==> config.mk <==
export PLATFORM = ihp-sg13g2
export DESIGN_NAME = reset_sequencer
export DESIGN_NICKNAME = d
export VERILOG_FILES = /design/src/rtl/reset_sequencer.sv
export SDC_FILE = /design/constraint.sdc
export NUM_CORES = 1
export LEC_CHECK = 0
export BUFFER_PORTS_ARGS = -buffer_cell sg13g2_buf_2
export CORE_MARGIN = 25
export CORE_UTILIZATION = 45
export DETAILED_ROUTE_END_ITERATION = 8
export PLACE_DENSITY = 0.59
export REMOVE_ABC_BUFFERS = 1
export SLEW_MARGIN = 20
export SYNTH_ARGS = -nofsm -noshare
export SYNTH_HDL_FRONTEND = slang
export SYNTH_SLANG_ARGS = --single-unit
==> constraint.sdc <==
create_clock -name clk -period 1.21 [get_ports clk]
set_input_delay 0.242 -clock clk [delete_from_list [all_inputs] [get_ports clk]]
set_output_delay 0.242 -clock clk [all_outputs]
set_load 0.05 [all_outputs]
==> src/rtl/reset_sequencer.sv <==
// Reset bring-up sequencer: quiet period, global pulse, staggered stage release.
// Define RSTSEQ_HOLD_EN to add the `hold` input that stretches the pulse.
module reset_sequencer #(
  parameter int PRE_CYCLES   = 4,
  parameter int PULSE_CYCLES = 4,
  parameter int STAGES       = 3,
  parameter int GAP_CYCLES   = 2,
  parameter int CNT_W        = 16
) (
  input  logic              clk,
  input  logic              reset,
  input  logic              req,
`ifdef RSTSEQ_HOLD_EN
  input  logic              hold,
`endif
  output logic [STAGES-1:0] rst_out,
  output logic              busy,
  output logic              ready,
  output logic              done
);

  localparam int SW = $clog2(STAGES + 1);

  localparam logic [CNT_W-1:0] PRE_T =
    CNT_W'(PRE_CYCLES - 1);
  localparam logic [CNT_W-1:0] PULSE_T =
    CNT_W'(PULSE_CYCLES - 1);
  localparam logic [CNT_W-1:0] GAP_T =
    CNT_W'(GAP_CYCLES - 1);
  localparam logic [SW-1:0] STG_LAST =
    SW'(STAGES - 1);
  localparam logic [STAGES-1:0] ONE =
    STAGES'(1);

  typedef enum logic [1:0] {
    S_PRE,
    S_PULSE,
    S_REL,
    S_RUN
  } state_t;

  state_t            state_q, state_d;
  logic [CNT_W-1:0]  cnt_q, cnt_d;
  logic [SW-1:0]     stg_q, stg_d;
  logic [STAGES-1:0] rst_q, rst_d;
  logic              ready_q, ready_d;
  logic              done_q, done_d;
  logic              freeze;

`ifdef RSTSEQ_HOLD_EN
  assign freeze = hold;
`else
  assign freeze = 1'b0;
`endif

  always_comb begin
    state_d = state_q;
    cnt_d   = cnt_q;
    stg_d   = stg_q;
    rst_d   = rst_q;
    ready_d = ready_q;
    done_d  = 1'b0;
    unique case (state_q)
      S_PRE: begin
        rst_d = '0;
        if (cnt_q == PRE_T) begin
          state_d = S_PULSE;
          cnt_d   = '0;
          rst_d   = '1;
        end else begin
          cnt_d = cnt_q + 1'b1;
        end
      end
      S_PULSE: begin
        // hold only stretches the pulse; it never skips ahead
        if (!freeze) begin
          if (cnt_q == PULSE_T) begin
            state_d = S_REL;
            cnt_d   = '0;
            stg_d   = '0;
            rst_d   = rst_q & ~ONE;
          end else begin
            cnt_d = cnt_q + 1'b1;
          end
        end
      end
      S_REL: begin
        if (cnt_q == GAP_T) begin
          cnt_d = '0;
          if (stg_q == STG_LAST) begin
            state_d = S_RUN;
            rst_d   = '0;
            ready_d = 1'b1;
            done_d  = 1'b1;
          end else begin
            stg_d = stg_q + 1'b1;
            rst_d = rst_q & ~(ONE << stg_d);
          end
        end else begin
          cnt_d = cnt_q + 1'b1;
        end
      end
      S_RUN: begin
        rst_d = '0;
        if (req) begin
          state_d = S_PRE;
          cnt_d   = '0;
          stg_d   = '0;
          ready_d = 1'b0;
        end
      end
      default: begin
        state_d = S_PRE;
        cnt_d   = '0;
        stg_d   = '0;
        rst_d   = '0;
        ready_d = 1'b0;
      end
    endcase
  end

  always_ff @(posedge clk or posedge reset) begin
    if (reset) begin
      state_q <= S_PRE;
      cnt_q   <= '0;
      stg_q   <= '0;
      rst_q   <= '0;
      ready_q <= 1'b0;
      done_q  <= 1'b0;
    end else begin
      state_q <= state_d;
      cnt_q   <= cnt_d;
      stg_q   <= stg_d;
      rst_q   <= rst_d;
      ready_q <= ready_d;
      done_q  <= done_d;
    end
  end

  assign rst_out = rst_q;
  assign ready   = ready_q;
  assign busy    = ~ready_q;
  assign done    = done_q;

endmodule

==> results of run 1 <==
-- per-layer routing --
layer,vias to the layer above,GRT usage,wire length [µm]
Metal4,0,0,181
Metal5,-,0,0
Metal2,574,0.102,2340
Metal1,659,-,-
Metal3,30,0.0579,1840
-- power by group through the flow --
| stage | Clock [mW] | Sequential [mW] | Combinational [mW] |
|---|---|---|---|
| 2_1_floorplan | 0 | 1.69 | 0.482 |
| 3_3_place_gp | 0 | 1.65 | 0.762 |
| 3_5_place_dp | 0 | 1.66 | 0.776 |
| 4_1_cts | 0.354 | 1.64 | 0.782 |
| 5_1_grt | 0.387 | 1.68 | 0.940 |
| 6_report | 0.341 | 1.65 | 0.827 |
-- metrics by stage --
step	util	TNS, ns	instances	cell area, µm²
2_1_floorplan	-	-0.00229	158	2480
3_3_place_gp	0.499	0	187	2700
3_5_place_dp	0.499	0	187	2700
4_1_cts	0.516	0	195	2790
5_1_grt	0.526	-0.0385	198	2840
6_report	0.526	0	198	2840
-- area by class of cell --
cell class | count | area [µm²]
Fill cell | 323 | 2570
Sequential cell | 25 | 1230
Multi-Input combinational cell | 122 | 1210
Timing Repair Buffer | 32 | 256
Clock buffer | 5 | 72.6
Inverter | 11 | 61.7
Clock inverter | 3 | 16.3
-- path summary, 6_finish.rpt --
check                                              end  slack [ns]  cells past startpoint
worst max-delay path            state_q[1]$_DFFE_PP0P_        0.02                      6
worst min-delay path            state_q[1]$_DFFE_PP0P_        0.26                      2
worst max register to register  state_q[1]$_DFFE_PP0P_        0.02                      6
worst min register to register    cnt_q[3]$_DFFE_PP0P_        0.31                      2
max in group asynchronous       rst_out[2]$_DFFE_PP0P_        0.55                      3
min in group asynchronous        cnt_q[10]$_DFFE_PP0P_        0.38                      2
-- sequential cells by signal, indices dropped and copies added, names as in the netlist --
register	count
cnt_q	16
done	1
ready	1
rst_out	3
state_q	2
stg_q	2
-- cells in the mapped netlist (2+ instances only) --
cell / count / area share
dfrbpq_1: 25 / 0.47
mux2_1: 5 / 0.035
buf_8: 2 / 0.018
nor2_1: 7 / 0.020
nand2b_1: 4 / 0.014
or2_1: 2 / 0.0070
buf_4: 4 / 0.022
nor4_2: 2 / 0.017
nand3_1: 20 / 0.070
nand2_1: 22 / 0.061
a22oi_1: 3 / 0.013
o21ai_1: 17 / 0.059
a21oi_1: 8 / 0.028
nor4_1: 2 / 0.0084
nor2b_1: 2 / 0.0070
a21o_1: 2 / 0.0098
or3_1: 2 / 0.0098
and4_1: 2 / 0.011
nand4_1: 7 / 0.029
and2_1: 8 / 0.028
inv_1: 10 / 0.021
nor3_1: 3 / 0.010
-- logic make-up after synthesis --
| kind of cell | synth area share |
|---|---|
| XOR/XNOR | 0.00558 |
| multiplexers | 0.0349 |
| flip-flops | 0.471 |
| AO/OA/AOI/OAI | 0.110 |
| buffers and inverters | 0.0705 |
| AND/OR/NAND/NOR | 0.308 |
-- repair_timing --
item | 4_1_cts | 5_1_grt
endpoints found under the setup margin | 0 | 11
gates resized for setup | 0 | 9
setup buffers | 0 | 3
==> flow_metrics.py, run 1 <==
metrics = {
    "detailed_routing": {
        "wire_per_inst_um": 22.0,
        "finalWirelength_mm": 4.36,
        "dr_total_vias": 1263,
        "antenna_left": 0,
        "first_iter_violations": 94,
        "drcViolationCount": 0,
        "drtPass1Iterations": 4,
        "via_per_inst": 6.38,
    },
    "sta": {
        "timing_max_transition_violations_final": 0,
        "slew-limit-headroom": 0.917,
        "whs_ns": 0.264,
        "clock_skew_ns": 0.00345,
        "setup_slack_ns": 0.0215,
        "rsz0062_at_grt": "true",
        "fin_crit_ns": 1.19,
        "period_share": 0.982,
        "tightest_slew_ns": 0.208,
        "drv_fanout": 0,
        "finalSetupViolCount": 0,
        "hold_viol": 0,
        "max_freq_mhz": 841,
    },
    "cells_and_area": {
        "drive_gt1_frac": 0.136,
        "antenna_cells": 0,
        "nets": 200,
        "final_cell_mix": "dfrbpq_1 (22), buf_1 (22), nand2_1 (21), nand3_1 (20), o21ai_1 (17)",
        "area_delta_synth_final_pct": 9.42,
    },
    "grt": {
        "grt_util_all_layers": 0.0387,
        "antenna_found_initial": 0,
        "gr-total-overflow": 0,
        "grt_max_degree": 9,
        "grt_pass1_wl_mm": 7.11,
        "grt_pass1_vias": 1210,
    },
    "floorplanning": {
        "rows": 19,
        "dieArea_um2": 15900,
        "die_h_um": 126,
        "ios": 9,
        "core_area_um2": 5410,
        "tap_cells": 0,
        "initial_core_util": 0.480,
        "die_x_um": 126,
    },
    "pwr": {
        "p_per_area_nw_per_um2": 990,
        "p_total_mw": 2.82,
        "intPower_mw": 2.00,
        "pwr-share-clk": 0.121,
        "p_seq_frac": 0.585,
        "p_leak_nw": 172,
        "p_sw_mw": 0.812,
        "switching_share": 0.288,
        "pwr-share-comb": 0.294,
        "ir_worst_vdd_v": 0.00850,
    },
    "setup_path": {
        "cp.required_ns": 1.27,
        "cpPeakStageDelay_ns": 0.21,
        "path_class": "flop to flop",
        "critical_path.top_delay_family": "simple AND/OR/NAND/NOR gates",
        "end_kind": "flop",
        "crit_chain": "or3_1 > nor4_2 > buf_1 > nand3_1 > or2_1 > a22oi_1",
        "crit_start": "cnt_q[12]$_DFFE_PP0P_",
        "worstPathMaxFanout": 5,
        "slowest_stage": "dfrbpq_2",
        "path_buf_inv": 1,
        "r2r_start": "cnt_q[12]$_DFFE_PP0P_",
        "startpoint_type": "flop",
        "crit_arrival_ns": 1.25,
    },
    "yosys": {
        "syn_area_um2": 2600,
        "ys_ff_latch": 25,
        "seq_area_frac_synth": 0.471,
        "ys_warn_count": 1,
        "synth_flop_cell": "dfrbpq_1",
        "yosys.cell_types.count": 29,
        "synthCells": 166,
        "avgSynthCellArea_um2": 15.7,
    },
    "flow_run": {
        "drv_cap": 0,
    },
    "outcome": {
        "status": "completed",
    },
    "clock_tree": {
        "cts_made_buffers": 5,
        "clkSinkCount": 25,
        "insertion_delay_ns": 0.19,
        "clockRootBuffer": "buf_4",
        "path_clk_slew_ns": 0.05,
        "htree_levels": 2,
        "ctsHoldBuffers": 0,
        "cts_tree": "built",
        "cts_max_path_buffers": 2,
    },
    "min_path": {
        "hold_path_startpoint": "req",
        "hold_class": "input port to flop",
    },
    "placed_design": {
        "place_hpwl_mm": 3.34,
        "place_congestion": 0.486,
        "numPortBuffers": 8,
        "place_ws_ns": 0.0573,
    },
}
Note: power is estimated with default switching activity, not from simulation.
==> inputs of run 2 (changes only) <==
ABC_AREA = 1   (was not set)
PLACE_DENSITY = 0.6   (was 0.59)
==> flow_metrics.py, run 2 <==
metrics = {
    "outcome": {
        "status": "completed",
    },
    "pwr": {
        "p_leak_nw": 169,
        "intPower_mw": 1.25,
        "p_seq_frac": 0.751,
        "p_total_mw": 1.44,
        "pwr-share-clk": 0.237,
        "pwr-share-comb": 0.012,
        "p_per_area_nw_per_um2": 542,
        "p_sw_mw": 0.195,
        "ir_worst_vdd_v": 0.00595,
        "switching_share": 0.135,
    },
    "placed_design": {
        "place_congestion": 0.465,
        "place_hpwl_mm": 2.71,
        "dp.cells": 183,
        "placed_area_um2": 2550,
        "place_ws_ns": 0.0851,
        "numPortBuffers": 8,
    },
    "detailed_routing": {
        "dr_wl_metal3_mm": 1.56,
        "first_iter_violations": 51,
        "dr_total_vias": 1097,
        "drtPass1Iterations": 4,
        "wl_metal4_um": 90,
        "finalWirelength_mm": 3.57,
        "drcViolationCount": 0,
        "via_per_inst": 5.68,
        "antenna_left": 0,
        "wire_per_inst_um": 18.5,
        "wl_metal2_mm": 1.92,
    },
    "min_path": {
        "hold_class": "flop to flop",
        "hold_path_depth": 2,
        "hold_path_startpoint": "ready$_DFFE_PP0P_",
        "holdPathEnd": "ready$_DFFE_PP0P_",
    },
    "yosys": {
        "syn_area_um2": 2420,
        "yosys.cell_types.count": 23,
        "synthCells": 168,
        "synth_compound_area_frac": 0.0855,
        "yosys.area_share.simple": 0.353,
        "ys_warn_count": 1,
        "synth_xor_area_frac": 0.0180,
        "ys_ff_latch": 25,
        "synthTopCellsByArea": "dfrbpq_1 (51%), nand2_1 (13%), nor2_1 (6.6%)",
        "synth_flop_cell": "dfrbpq_1",
        "synth_top_area_cell": "dfrbpq_1",
        "synth_comb_area_leader": "simple AND/OR/NAND/NOR gates",
        "synthMostInstantiatedCell": "nand2_1",
        "synth_top_cells_by_count": "nand2_1 (43), dfrbpq_1 (25), nor2_1 (22), inv_1 (14), a21oi_1 (13)",
        "avgSynthCellArea_um2": 14.4,
        "synth_mux_area_frac": 0,
        "synth_top_area_frac": 0.506,
        "seq_area_frac_synth": 0.506,
    },
    "clock_tree": {
        "cts_max_path_buffers": 2,
        "htree_levels": 2,
        "clkSinkCount": 25,
        "cts_tree": "built",
        "clockRootBuffer": "buf_4",
        "path_clk_slew_ns": 0.05,
        "insertion_delay_ns": 0.20,
        "ctsHoldBuffers": 0,
        "cts_made_buffers": 5,
    },
    "setup_path": {
        "path_class": "flop to flop",
        "rr_worst_depth": 9,
        "end_kind": "flop",
        "crit_arrival_ns": 1.20,
        "r2r_setup_slack_ns": 0.1,
        "cp.required_ns": 1.29,
        "timing.rr.end": "cnt_q[15]$_DFFE_PP0P_",
        "r2r_start": "cnt_q[1]$_DFFE_PP0P_",
        "worstPathMaxFanout": 4,
        "startpoint_type": "flop",
    },
    "cells_and_area": {
        "largest-register": "cnt_q",
        "area_delta_synth_final_pct": 10.2,
        "final_cell_mix": "nand2_1 (42), dfrbpq_1 (24), nor2_1 (22), inv_1 (17), a21oi_1 (13)",
        "nets": 195,
        "drive_gt1_frac": 0.176,
        "fillers": 300,
        "seqCellArea_um2": 1230,
        "final_area_um2": 2670,
        "fin_util": 0.512,
        "final_common_cell": "nand2_1",
        "antenna_cells": 0,
        "largest_reg_flops": 16,
        "instances_no_fill": 193,
        "multiInputGateArea_um2": 1110,
    },
    "grt": {
        "grt_pass1_wl_mm": 6.18,
        "grt_max_degree": 9,
        "grt_pass1_vias": 1093,
        "gr-total-overflow": 0,
        "grt_util_all_layers": 0.0355,
        "antenna_found_initial": 0,
    },
    "floorplanning": {
        "dieArea_um2": 15200,
        "initial_core_util": 0.465,
        "die_h_um": 123,
        "rows": 19,
        "die_x_um": 123,
        "core_area_um2": 5210,
        "tap_cells": 0,
        "ios": 9,
    },
    "sta": {
        "slew-limit-headroom": 0.918,
        "period_share": 0.921,
        "drv_fanout": 0,
        "timing_max_transition_violations_final": 0,
        "fin_setup_tns_ns": 0,
        "hold_viol": 0,
        "tightest_slew_ns": 0.204,
        "max_freq_mhz": 898,
        "setup_slack_ns": 0.0960,
        "finalSetupViolCount": 0,
        "fin_crit_ns": 1.11,
        "whs_ns": 0.298,
        "clock_skew_ns": 0.00242,
    },
    "flow_run": {
        "drv_cap": 0,
    },
}
==> run 2: changes by cell type in the layout (fill, tap and decap cells not counted), sizes merged, moves of 5 or more <==
| cell | before | now |
|---|---|---|
| nor2 | 7 | 28 |
| nand3 | 20 | 11 |
| mux2 | 5 | 0 |
| and2 | 8 | 2 |
| nand2 | 23 | 46 |
| a21oi | 8 | 15 |
| nor2b | 2 | 7 |
| o21ai | 17 | 4 |
| buf | 37 | 23 |
==> run 2: timing repair <==
item                       in CTS  in global routing
resized for setup               0                  2
setup buffers                   0                  2
setup endpoints to repair       0                  9
==> run 2: logic make-up (layout without fill, tap and decap cells) <==
kind of cell	count (synthesis)	in the layout
compound gates	21	21
xor+xnor	3	3
buf+inv	16	41
flops	25	25
simple gates	103	103
==> run 2: cell type report <==
class,count,share of cell area
Timing Repair Buffer,18,0.0599
Inverter,15,0.0313
Multi-Input combinational cell,127,0.415
Clock inverter,3,0.00613
Clock buffer,5,0.0272
Sequential cell,25,0.460
==> run 2: metal layers <==
layer / vias to the layer above / global-route usage / share of wire
Metal3: 22 / 0.0567 / 0.44
Metal1: 605 / - / -
Metal5: - / 0 / 0
Metal2: 470 / 0.0888 / 0.54
Metal4: 0 / 0 / 0.025
==> run 2: worst max-delay path by stage <==
| stage | start | cells after the start | slack [ns] | end |
|---|---|---|---|---|
| 2_1_floorplan | cnt_q[0]$_DFFE_PP0P_ | 7 | 0.23 | cnt_q[15]$_DFFE_PP0P_ |
| 5_1_grt | state_q[1]$_DFFE_PP0P_ | 8 | -0.01 | cnt_q[15]$_DFFE_PP0P_ |
| 4_1_cts | cnt_q[0]$_DFFE_PP0P_ | 8 | 0.06 | cnt_q[15]$_DFFE_PP0P_ |
| 3_3_place_gp | cnt_q[0]$_DFFE_PP0P_ | 7 | 0.10 | cnt_q[15]$_DFFE_PP0P_ |
| 3_5_place_dp | cnt_q[0]$_DFFE_PP0P_ | 8 | 0.09 | cnt_q[15]$_DFFE_PP0P_ |
| 6_report | cnt_q[1]$_DFFE_PP0P_ | 9 | 0.1 | cnt_q[15]$_DFFE_PP0P_ |
==> run 2: power groups by stage <==
stage / registers (mW) / logic [mW] / clock network [mW]
final: 1.08 / 0.0170 / 0.343
after global routing: 1.08 / 0.0194 / 0.391
after CTS: 1.08 / 0.0174 / 0.357
after detailed placement: 1.10 / 0.0174 / 0
after global placement: 1.10 / 0.0169 / 0
after floorplan: 1.10 / 0.00774 / 0
==> run 2: worst max-delay path: stages, from the launching register on <==
cell and delay (ns):
dfrbpq_1 0.23, nand2_2 0.10, nor2_2 0.10, inv_2 0.04, nor3_2 0.11, nand4_1 0.15
buf_2 0.12, nor2_2 0.06, nor2b_1 0.04, nor2_1 0.04
==> inputs of run 3 (changes only) <==
BUFFER_PORTS_ARGS = not set   (was -buffer_cell sg13g2_buf_2)
DONT_BUFFER_PORTS = 1   (was not set)
MAX_ROUTING_LAYER = Metal4   (was not set)
PLACE_DENSITY = 0.58   (was 0.6)
SLEW_MARGIN = 30   (was 20)
==> flow_metrics.py, run 3 (synthesis gave the netlist of run 2 again) <==
metrics = {
    "placed_design": {
        "place_ws_ns": 0.110,
        "place_congestion": 0.567,
        "numPortBuffers": 0,
        "dp.cells": 177,
        "place_hpwl_mm": 2.82,
    },
    "setup_path": {
        "crit_start": "cnt_q[4]$_DFFE_PP0P_",
        "slowest_stage": "nand4_1",
        "path_class": "flop to flop",
        "crit_chain": "nand3_1 > nor3_2 > nand4_1 > nor2_2 > nor2b_1 > nor2_1",
        "cpPeakStageDelay_ns": 0.23,
        "startpoint_type": "flop",
        "cp.required_ns": 1.29,
        "worstPathMaxFanout": 4,
        "path_buf_inv": 0,
        "r2r_setup_slack_ns": 0.13,
        "r2r_start": "cnt_q[4]$_DFFE_PP0P_",
        "crit_arrival_ns": 1.17,
        "critical_path.top_delay_family": "simple AND/OR/NAND/NOR gates",
        "end_kind": "flop",
    },
    "detailed_routing": {
        "wire_per_inst_um": 19.4,
        "drtPass1Iterations": 4,
        "first_iter_violations": 61,
        "dr_total_vias": 1045,
        "drcViolationCount": 0,
        "antenna_left": 0,
        "finalWirelength_mm": 3.62,
        "via_per_inst": 5.62,
    },
    "grt": {
        "grtUsagemetal3": 0.0517,
        "antenna_found_initial": 0,
        "grt_util_all_layers": 0.0493,
        "grt_max_degree": 9,
        "grt_pass1_vias": 1052,
        "grt_use_metal2": 0.0957,
        "gr-total-overflow": 0,
        "grt.metal4_usage": 0,
        "grt_pass1_wl_mm": 6.13,
        "grt-busiest-layer": "Metal2",
    },
    "clock_tree": {
        "htree_levels": 2,
        "ctsHoldBuffers": 0,
        "cts_max_path_buffers": 2,
        "cts_made_buffers": 5,
        "clkSinkCount": 25,
        "insertion_delay_ns": 0.20,
        "cts_tree": "built",
        "path_clk_slew_ns": 0.05,
        "clockRootBuffer": "buf_4",
        "postCtsResizedCells": 0,
    },
    "floorplanning": {
        "tap_cells": 0,
        "rows": 19,
        "core_area_um2": 5210,
        "ios": 9,
        "die_x_um": 123,
        "die_h_um": 123,
        "dieArea_um2": 15200,
        "initial_core_util": 0.465,
    },
    "cells_and_area": {
        "final_cell_mix": "nand2_1 (43), dfrbpq_1 (25), nor2_1 (22), inv_1 (17), a21oi_1 (13)",
        "largest_reg_flops": 16,
        "antenna_cells": 0,
        "fillers": 316,
        "multiInputGateArea_um2": 1100,
        "drive_gt1_frac": 0.113,
        "instances_no_fill": 186,
        "final_common_cell": "nand2_1",
        "nets": 188,
        "seqCellArea_um2": 1220,
        "area_delta_synth_final_pct": 7.05,
        "largest-register": "cnt_q",
    },
    "sta": {
        "fin_setup_tns_ns": 0,
        "setup_slack_ns": 0.127,
        "timing_max_transition_violations_final": 0,
        "hold_viol": 0,
        "period_share": 0.895,
        "max_freq_mhz": 923,
        "slew-limit-headroom": 0.899,
        "finalSetupViolCount": 0,
        "clock_skew_ns": 0.00308,
        "tightest_slew_ns": 0.252,
        "rsz0062_at_grt": "false",
        "fin_crit_ns": 1.08,
        "drv_fanout": 0,
        "whs_ns": 0.264,
    },
    "pwr": {
        "p_per_area_nw_per_um2": 557,
        "switching_share": 0.136,
        "intPower_mw": 1.25,
        "pwr-share-clk": 0.240,
        "ir_worst_vdd_v": 0.00464,
        "p_leak_nw": 171,
        "p_seq_frac": 0.751,
        "p_sw_mw": 0.197,
        "pwr-share-comb": 0.009,
        "p_total_mw": 1.44,
    },
    "flow_run": {
        "drv_cap": 0,
    },
    "min_path": {
        "hold_class": "input port to asynchronous set/reset pin",
    },
    "outcome": {
        "status": "completed",
    },
}
-- run 3: changes by cell type in the layout (fill, tap and decap cells not counted), sizes merged --
| cell | delta |
|---|---|
| buf | -7 |
-- run 3: timing repair --
action / in CTS / in global routing
setup buffers: 0 / 1
endpoints found under the setup margin: 0 / 6
endpoints found under the hold margin: 0 / 0
-- run 3: layout make-up --
cell class	instances	share of cell area
timing repair buffer	11	0.0343
clock inverter	3	0.00631
inverter	15	0.0322
clock buffer	5	0.0280
sequential	25	0.473
multi-input combinational	127	0.426
-- run 3: path summary, 6_finish.rpt --
path / to / cells after the start
max in group asynchronous: state_q[0]$_DFFE_PP0P_ / 2
max reg2reg: cnt_q[15]$_DFFE_PP0P_ / 6
min: cnt_q[15]$_DFFE_PP0P_ / 1
max: cnt_q[15]$_DFFE_PP0P_ / 6
min in group clk: cnt_q[7]$_DFFE_PP0P_ / 3
min reg2reg: cnt_q[8]$_DFFE_PP0P_ / 2
-- run 3: power groups by stage --
stage	combinational [mW]	sequential, mW	clock, mW
after global placement	0.0128	1.10	0
after CTS	0.0132	1.08	0.365
after global routing	0.0148	1.08	0.402
after floorplan	0.00774	1.10	0
after detailed placement	0.0133	1.10	0
final	0.0124	1.08	0.346
-- run 3: routing by layer --
| layer | up-vias | routed length [µm] |
|---|---|---|
| Metal1 | 592 | - |
| Metal4 | 0 | 60 |
| Metal2 | 444 | 2030 |
| Metal3 | 9 | 1520 |
| Metal5 | - | 0 |
-- run 3: per-stage QoR --
stage	instance area, µm²	util
after floorplan	2410	-
after global placement	2490	0.478
after detailed placement	2490	0.478
after CTS	2570	0.495
after global routing	2590	0.497
final	2590	0.497
